## src/rtl/switch_exec_sequencer.sv

```systemverilog
`default_nettype none
// =============================================================================
// switch_exec_sequencer : manual-instruction sequencer with its own register file
// and ALU. Each accepted instruction runs DECODE -> EXEC -> WB (one cycle each).
// Revision: 1.0
// =============================================================================
module switch_exec_sequencer #(
    parameter int DATA_W   = 16,
    parameter int REG_AW   = 4,
    parameter int OPC_W    = 4,
    parameter int IMM_SEXT = 0,
    localparam int INSTR_W = OPC_W + 3*REG_AW
) (
    input  logic               CLOCK_50,
    input  logic               reset_n,
    input  logic [INSTR_W-1:0] instr,
    input  logic               exec_req,
    input  logic               inspect_req,
    output logic [DATA_W-1:0]  disp_a,
    output logic [DATA_W-1:0]  disp_b,
    output logic [DATA_W-1:0]  result,
    output logic               flag_z,
    output logic               flag_c,
    output logic               busy,
    output logic               done,
    output logic               illegal
);

    localparam int c_nregs = 2**REG_AW;
    localparam logic [DATA_W-1:0] c_dw = DATA_W'(DATA_W);

    localparam logic [OPC_W-1:0] c_op_add  = OPC_W'(0);
    localparam logic [OPC_W-1:0] c_op_sub  = OPC_W'(1);
    localparam logic [OPC_W-1:0] c_op_and  = OPC_W'(2);
    localparam logic [OPC_W-1:0] c_op_or   = OPC_W'(3);
    localparam logic [OPC_W-1:0] c_op_xor  = OPC_W'(4);
    localparam logic [OPC_W-1:0] c_op_slt  = OPC_W'(5);
    localparam logic [OPC_W-1:0] c_op_addi = OPC_W'(6);
    localparam logic [OPC_W-1:0] c_op_subi = OPC_W'(7);
    localparam logic [OPC_W-1:0] c_op_andi = OPC_W'(8);
    localparam logic [OPC_W-1:0] c_op_ori  = OPC_W'(9);
    localparam logic [OPC_W-1:0] c_op_slli = OPC_W'(10);
    localparam logic [OPC_W-1:0] c_op_srli = OPC_W'(11);
    localparam logic [OPC_W-1:0] c_op_ill  = OPC_W'(12);

    typedef enum logic [1:0] {
        ST_IDLE   = 2'd0,
        ST_DECODE = 2'd1,
        ST_EXEC   = 2'd2,
        ST_WB     = 2'd3
    } state_t;

    state_t r_state;
    state_t w_state_nxt;

    logic [INSTR_W-1:0] r_instr;
    logic [DATA_W-1:0]  r_regs [c_nregs];
    logic [DATA_W-1:0]  r_disp_a;
    logic [DATA_W-1:0]  r_disp_b;
    logic [DATA_W-1:0]  r_result;
    logic               r_flag_z;
    logic               r_flag_c;
    logic               r_illegal;

    logic [OPC_W-1:0]   w_op;
    logic [REG_AW-1:0]  w_rd;
    logic [REG_AW-1:0]  w_rs;
    logic [REG_AW-1:0]  w_rt;
    logic [REG_AW-1:0]  w_in_rs;
    logic [REG_AW-1:0]  w_in_rt;
    logic [DATA_W-1:0]  w_rs_val;
    logic [DATA_W-1:0]  w_rt_val;
    logic [DATA_W-1:0]  w_in_rs_val;
    logic [DATA_W-1:0]  w_in_rt_val;
    logic [DATA_W-1:0]  w_imm;
    logic               w_legal;
    logic               w_itype;
    logic [DATA_W:0]    w_add;
    logic [DATA_W:0]    w_sub_ab;
    logic [DATA_W:0]    w_sub_ba;
    logic [DATA_W-1:0]  w_shamt;
    logic [DATA_W-1:0]  w_alu_res;
    logic               w_alu_c;

    // Fields of the latched instruction drive the whole DECODE/EXEC/WB sequence.
    assign w_op = r_instr[INSTR_W-1 -: OPC_W];
    assign w_rd = r_instr[3*REG_AW-1 -: REG_AW];
    assign w_rs = r_instr[2*REG_AW-1 -: REG_AW];
    assign w_rt = r_instr[REG_AW-1:0];

    assign w_in_rs = instr[2*REG_AW-1 -: REG_AW];
    assign w_in_rt = instr[REG_AW-1:0];

    assign w_rs_val    = (w_rs    == '0) ? '0 : r_regs[w_rs];
    assign w_rt_val    = (w_rt    == '0) ? '0 : r_regs[w_rt];
    assign w_in_rs_val = (w_in_rs == '0) ? '0 : r_regs[w_in_rs];
    assign w_in_rt_val = (w_in_rt == '0) ? '0 : r_regs[w_in_rt];

    assign w_legal = (w_op < c_op_ill);
    assign w_itype = w_legal && (w_op >= c_op_addi);

    generate
        if (IMM_SEXT != 0) begin : g_imm_sext
            assign w_imm = {{(DATA_W-REG_AW){w_rs[REG_AW-1]}}, w_rs};
        end else begin : g_imm_zext
            assign w_imm = {{(DATA_W-REG_AW){1'b0}}, w_rs};
        end
    endgenerate

    // EXEC operands are the displayed values: A = R[rs] or imm, B = R[rt].
    assign w_add    = {1'b0, r_disp_a} + {1'b0, r_disp_b};
    assign w_sub_ab = {1'b0, r_disp_a} - {1'b0, r_disp_b};
    assign w_sub_ba = {1'b0, r_disp_b} - {1'b0, r_disp_a};
    assign w_shamt  = r_disp_a % c_dw;

    always_comb begin
        w_alu_res = r_result;
        w_alu_c   = 1'b0;
        case (w_op)
            c_op_add: begin
                w_alu_res = w_add[DATA_W-1:0];
                w_alu_c   = w_add[DATA_W];
            end
            c_op_sub: begin
                w_alu_res = w_sub_ab[DATA_W-1:0];
                w_alu_c   = ~w_sub_ab[DATA_W];
            end
            c_op_and:  w_alu_res = r_disp_a & r_disp_b;
            c_op_or:   w_alu_res = r_disp_a | r_disp_b;
            c_op_xor:  w_alu_res = r_disp_a ^ r_disp_b;
            c_op_slt:  w_alu_res = {{(DATA_W-1){1'b0}}, ($signed(r_disp_a) < $signed(r_disp_b))};
            c_op_addi: begin
                w_alu_res = w_add[DATA_W-1:0];
                w_alu_c   = w_add[DATA_W];
            end
            c_op_subi: begin
                w_alu_res = w_sub_ba[DATA_W-1:0];
                w_alu_c   = ~w_sub_ba[DATA_W];
            end
            c_op_andi: w_alu_res = r_disp_b & r_disp_a;
            c_op_ori:  w_alu_res = r_disp_b | r_disp_a;
            c_op_slli: w_alu_res = r_disp_b << w_shamt;
            c_op_srli: w_alu_res = r_disp_b >> w_shamt;
            default: begin
                w_alu_res = r_result;
                w_alu_c   = r_flag_c;
            end
        endcase
    end

    always_comb begin
        w_state_nxt = r_state;
        case (r_state)
            ST_IDLE:   if (exec_req) w_state_nxt = ST_DECODE;
            ST_DECODE: w_state_nxt = ST_EXEC;
            ST_EXEC:   w_state_nxt = ST_WB;
            ST_WB:     w_state_nxt = ST_IDLE;
            default:   w_state_nxt = ST_IDLE;
        endcase
    end

    always_ff @(posedge CLOCK_50) begin
        if (!reset_n) begin
            r_state <= ST_IDLE;
        end else begin
            r_state <= w_state_nxt;
        end
    end

    always_ff @(posedge CLOCK_50) begin
        if (!reset_n) begin
            r_instr   <= '0;
            r_disp_a  <= '0;
            r_disp_b  <= '0;
            r_result  <= '0;
            r_flag_z  <= 1'b0;
            r_flag_c  <= 1'b0;
            r_illegal <= 1'b0;
            for (int i = 0; i < c_nregs; i++) begin
                r_regs[i] <= '0;
            end
        end else begin
            case (r_state)
                ST_IDLE: begin
                    // Exec has priority; a simultaneous inspect is dropped.
                    if (exec_req) begin
                        r_instr   <= instr;
                        r_illegal <= 1'b0;
                    end else if (inspect_req) begin
                        r_disp_a <= w_in_rs_val;
                        r_disp_b <= w_in_rt_val;
                    end
                end
                ST_DECODE: begin
                    r_disp_a  <= w_itype ? w_imm : w_rs_val;
                    r_disp_b  <= w_rt_val;
                    r_illegal <= ~w_legal;
                end
                ST_EXEC: begin
                    if (w_legal) begin
                        r_result <= w_alu_res;
                        r_flag_z <= (w_alu_res == '0);
                        r_flag_c <= w_alu_c;
                    end
                end
                ST_WB: begin
                    if (w_legal && (w_rd != '0)) begin
                        r_regs[w_rd] <= r_result;
                    end
                end
                default: begin
                end
            endcase
        end
    end

    assign disp_a  = r_disp_a;
    assign disp_b  = r_disp_b;
    assign result  = r_result;
    assign flag_z  = r_flag_z;
    assign flag_c  = r_flag_c;
    assign illegal = r_illegal;
    assign busy    = (r_state != ST_IDLE);
    assign done    = (r_state == ST_WB);

endmodule
`default_nettype wire

```

## config.mk

```make
export PLATFORM = ihp-sg13g2
export DESIGN_NAME = switch_exec_sequencer
export DESIGN_NICKNAME = d
export VERILOG_FILES = /design/src/rtl/switch_exec_sequencer.sv
export SDC_FILE = /design/constraint.sdc
export NUM_CORES = 1
export LEC_CHECK = 0
export BUFFER_PORTS_ARGS = -buffer_cell sg13g2_buf_2
export CAP_MARGIN = 20
export CORE_UTILIZATION = 58
export CTS_CLUSTER_SIZE = 6
export DETAILED_ROUTE_END_ITERATION = 16
export PLACE_DENSITY = 0.73
export SKIP_CTS_REPAIR_TIMING = 1
export SLEW_MARGIN = 10
export SYNTH_ARGS = -nofsm -noshare
export SYNTH_HDL_FRONTEND = slang
export SYNTH_SLANG_ARGS = --single-unit
```

## constraint.sdc

```tcl
create_clock -name CLOCK_50 -period 3 [get_ports CLOCK_50]
set_input_delay 0 -clock CLOCK_50 [delete_from_list [all_inputs] [get_ports CLOCK_50]]
set_output_delay 0 -clock CLOCK_50 [all_outputs]
set_load 0.03 [all_outputs]
```

==> results_dict.tcl <==
set metrics [dict create \
    track_usage_pct 15.56 \
    vias 26205 \
    min_to "r_instr[10]$_SDFFE_PN0P_" \
    die_area_um2 105300 \
    grt_pass1_vias 24436 \
    syn_area_um2 48590 \
    worst-endpoint-arrival_ns 2.96 \
    fmax_mhz 358.6 \
    synthToLayoutAreaGrowth_pct 9.131 \
    clock_skew_ns 0.01111 \
    htree_levels 3 \
    synthCells 3181 \
    io_buffers 72 \
    slowest_delay_ns 0.26 \
    status "finished, final reports clean" \
    grt_max_degree 9 \
    grt_pass1_wl_um 190200 \
    numCtsBuffers 62 \
    crit_chain "buf_1, buf_1, buf_1, mux4_1, a22oi_1, nand3b_1, nand4_1, a221oi_1, and3_1, o21ai_1, o21ai_1, nand4_1, nor4_2, a21o_1" \
    rr_startpoint "disp_a[1]$_SDFFE_PN0P_" \
    tapCellCount 0 \
    grt_antenna_before_repair 0 \
    drv_fanout 0 \
    finalNetCount 3458 \
    rsz0062_at_grt "false" \
    final_common_cell "nand2_1" \
    path_class "reg2reg" \
    cts_buffer_depth 3 \
    reg2regPathDepth 14 \
    final_cell_mix "403 x nand2_1, 394 x o21ai_1, 388 x buf_1" \
    synth_top_area_cell "dfrbpq_1" \
    routedWlPerCell_um 37.92 \
    slew_viol_final 0 \
    p_switching_mw 2.731 \
    power_frac_seq_pct 47.3 \
    dpl_cell_area_um2 49870 \
    fin_crit_ns 2.789 \
    rrSetupSlack_ns 0.21 \
    cp_common_cell "buf_1" \
    preCtsSetupSlack_ns 0.3421 \
    path_depth 14 \
    ys_top_cells_by_area "dfrbpq_1 32%, mux4_1 19%, buf_1 8.5%" \
    antenna_cells 0 \
    die_x_um 324.4 \
    totalNegativeSetupSlack_ns 0 \
    die_y_um 324.4 \
    cp_slowest_cell "nand4_1" \
    peakVddDrop_mv 4.322 \
    drtIter0Drc 2743 \
    worstHoldStart "exec_req" \
    wl_metal4_um 15580 \
    cts_tree "built" \
    drive_gt1_share_pct 5.174 \
    hold_depth 4 \
    dr.pass1.iters 5 \
    wirelength_um 130500 \
    start_util_pct 58.53 \
    grt-ovfl-total 0 \
    synth-seq-cells 317 \
    critPathBufInv 3 \
    ys_seq_area_share_pct 31.97 \
    synth.top_cell.area_share_pct 31.97 \
    place_congestion 0.6308 \
    final-hold-violation-count 0 \
    drc_errors 0 \
    wl_metal3_um 54570 \
    power_switching_share_pct 21.79 \
    pwr-share-comb_pct 15.9 \
    clock_latency_ns 0.30 \
    leakage_nw 2165 \
    startpoint_type "flip-flop" \
    synth_cell_type_count 39 \
    fin_ws_ns 0.2110 \
    rr_endpoint "flag_z$_SDFFE_PN0P_" \
    p_int_mw 9.799 \
    avgSynthCellArea_um2 15.27 \
    cpLargestDelayFamily "simple AND/OR/NAND/NOR gates" \
    cts.sinks 317 \
    crit_required_ns 3.17 \
    wl_metal2_um 59290 \
    slew-limit-headroom_pct 65.22 \
    cp-end-kind "flip-flop" \
    clkPwrFrac_pct 36.8 \
    drv_cap 0 \
    core_um2 83010 \
    fin_area_um2 53020 \
    vias_per_cell 7.618 \
    setup_viol 0 \
    hold_path_class "in2reg" \
    power.density_nw_per_um2 236.4 \
    cts.clk_slew.worst_paths_ns 0.02 \
    rows 76 \
    crit_fanout 8 \
    io_pins 73 \
    synth_warnings 1 \
    clock-root-buffer "buf_16" \
    dpl.hpwl_um 101600 \
    max_slew.worst_pin.slew_ns 0.8720 \
    fin_crit_sh_pct 92.97 \
    ant_nets 0 \
]
==> flip-flops by register name, summed over array words and instances, names as in the netlist, named ones only <==
signal / flops
r_regs: 240
disp_a: 16
disp_b: 16
r_instr: 16
result: 16
r_state: 2
flag_c: 1
flag_z: 1
illegal: 1
==> per-layer routing <==
layer	share of wire (%)	track usage, %	vias to the layer above
Metal5	0.78	0.01937	-
Metal4	12	2.766	103
Metal3	42	23.34	1888
Metal2	45	37.85	12321
Metal1	-	-	11893
==> power by group through the flow <==
stage               registers (mW)  clock network [mW]  logic (mW)
floorplan                     5.93                   0        1.45
finish                        5.92                4.62        1.99
global route                  5.93                4.77        2.10
CTS                           5.92                4.60        1.92
detailed placement            5.96                   0        1.91
global placement              5.96                   0        1.89
==> cells in the mapped netlist <==
master,number
a21o_1,21
a21o_2,1
a21oi_1,144
a21oi_2,3
a221oi_1,75
a22oi_1,101
and2_1,48
and3_1,12
and4_1,2
buf_1,567
buf_2,38
buf_4,10
buf_8,4
dfrbpq_1,317
inv_1,79
mux2_1,131
mux4_1,241
nand2_1,403
nand2_2,2
nand2b_1,39
nand2b_2,1
nand3_1,172
nand3b_1,5
nand4_1,17
nor2_1,152
nor2_2,2
nor2b_1,53
nor2b_2,2
nor3_1,67
nor3_2,2
nor4_1,19
nor4_2,4
o21ai_1,394
or2_1,16
or3_1,4
or4_1,3
tiehi,1
xnor2_1,16
xor2_1,13
==> kinds of logic (layout without fill, tap and decap cells) <==
| logic type | count (synthesis) | in the layout | share of synthesized area, % |
|---|---|---|---|
| AOI/OAI and AO/OA | 739 | 739 | 15.21 |
| xor gates and xnor gates | 29 | 29 | 0.8665 |
| buffers and inverters | 698 | 641 | 10.56 |
| DFF | 317 | 317 | 31.97 |
| muxes | 372 | 372 | 23.79 |
| other | 1 | 317 | 0.01494 |
| and+or+nand+nor | 1025 | 1025 | 17.59 |
==> final cells by class <==
class,count,area (um^2)
fillers,4120,29990
multi-input cells,2165,27920
flip-flops and latches,317,15530
repair buffers,496,3888
clock buffers,65,2948
tie cells,317,2301
inverters,79,430.0
clock inverters,1,5.443
==> stage by stage <==
stage                     cells  power, mW  utilization (%)  hold slack [ns]
after global routing       3440      12.80            63.87          0.05250
after global placement     3362      7.854            60.08           0.1780
after floorplan            3497      7.378                -           0.1093
after CTS                  3428      12.44            63.64          -0.1393
final                      3440      12.53            63.87          0.04765
after detailed placement   3362      7.875            60.08           0.1875
==> tightest hold or removal path, cell delays in order <==
cell and delay [ns]:
buf_2 0.09, nand2_1 0.08, nand2_1 0.05, a21oi_1 0.07
==> how the worst max path moves through the flow <==
| stage | end | slack, ns | from |
|---|---|---|---|
| after floorplan | flag_z$_SDFFE_PN0P_ | 0.84 | disp_a[0]$_SDFFE_PN0P_ |
| after global placement | flag_z$_SDFFE_PN0P_ | 0.37 | disp_a[1]$_SDFFE_PN0P_ |
| after detailed placement | flag_z$_SDFFE_PN0P_ | 0.34 | disp_a[1]$_SDFFE_PN0P_ |
| after CTS | flag_z$_SDFFE_PN0P_ | 0.35 | disp_a[1]$_SDFFE_PN0P_ |
| after global routing | flag_z$_SDFFE_PN0P_ | 0.06 | disp_a[1]$_SDFFE_PN0P_ |
| final | flag_z$_SDFFE_PN0P_ | 0.21 | disp_a[1]$_SDFFE_PN0P_ |
No activity file was read; power rests on OpenSTA's default activity.
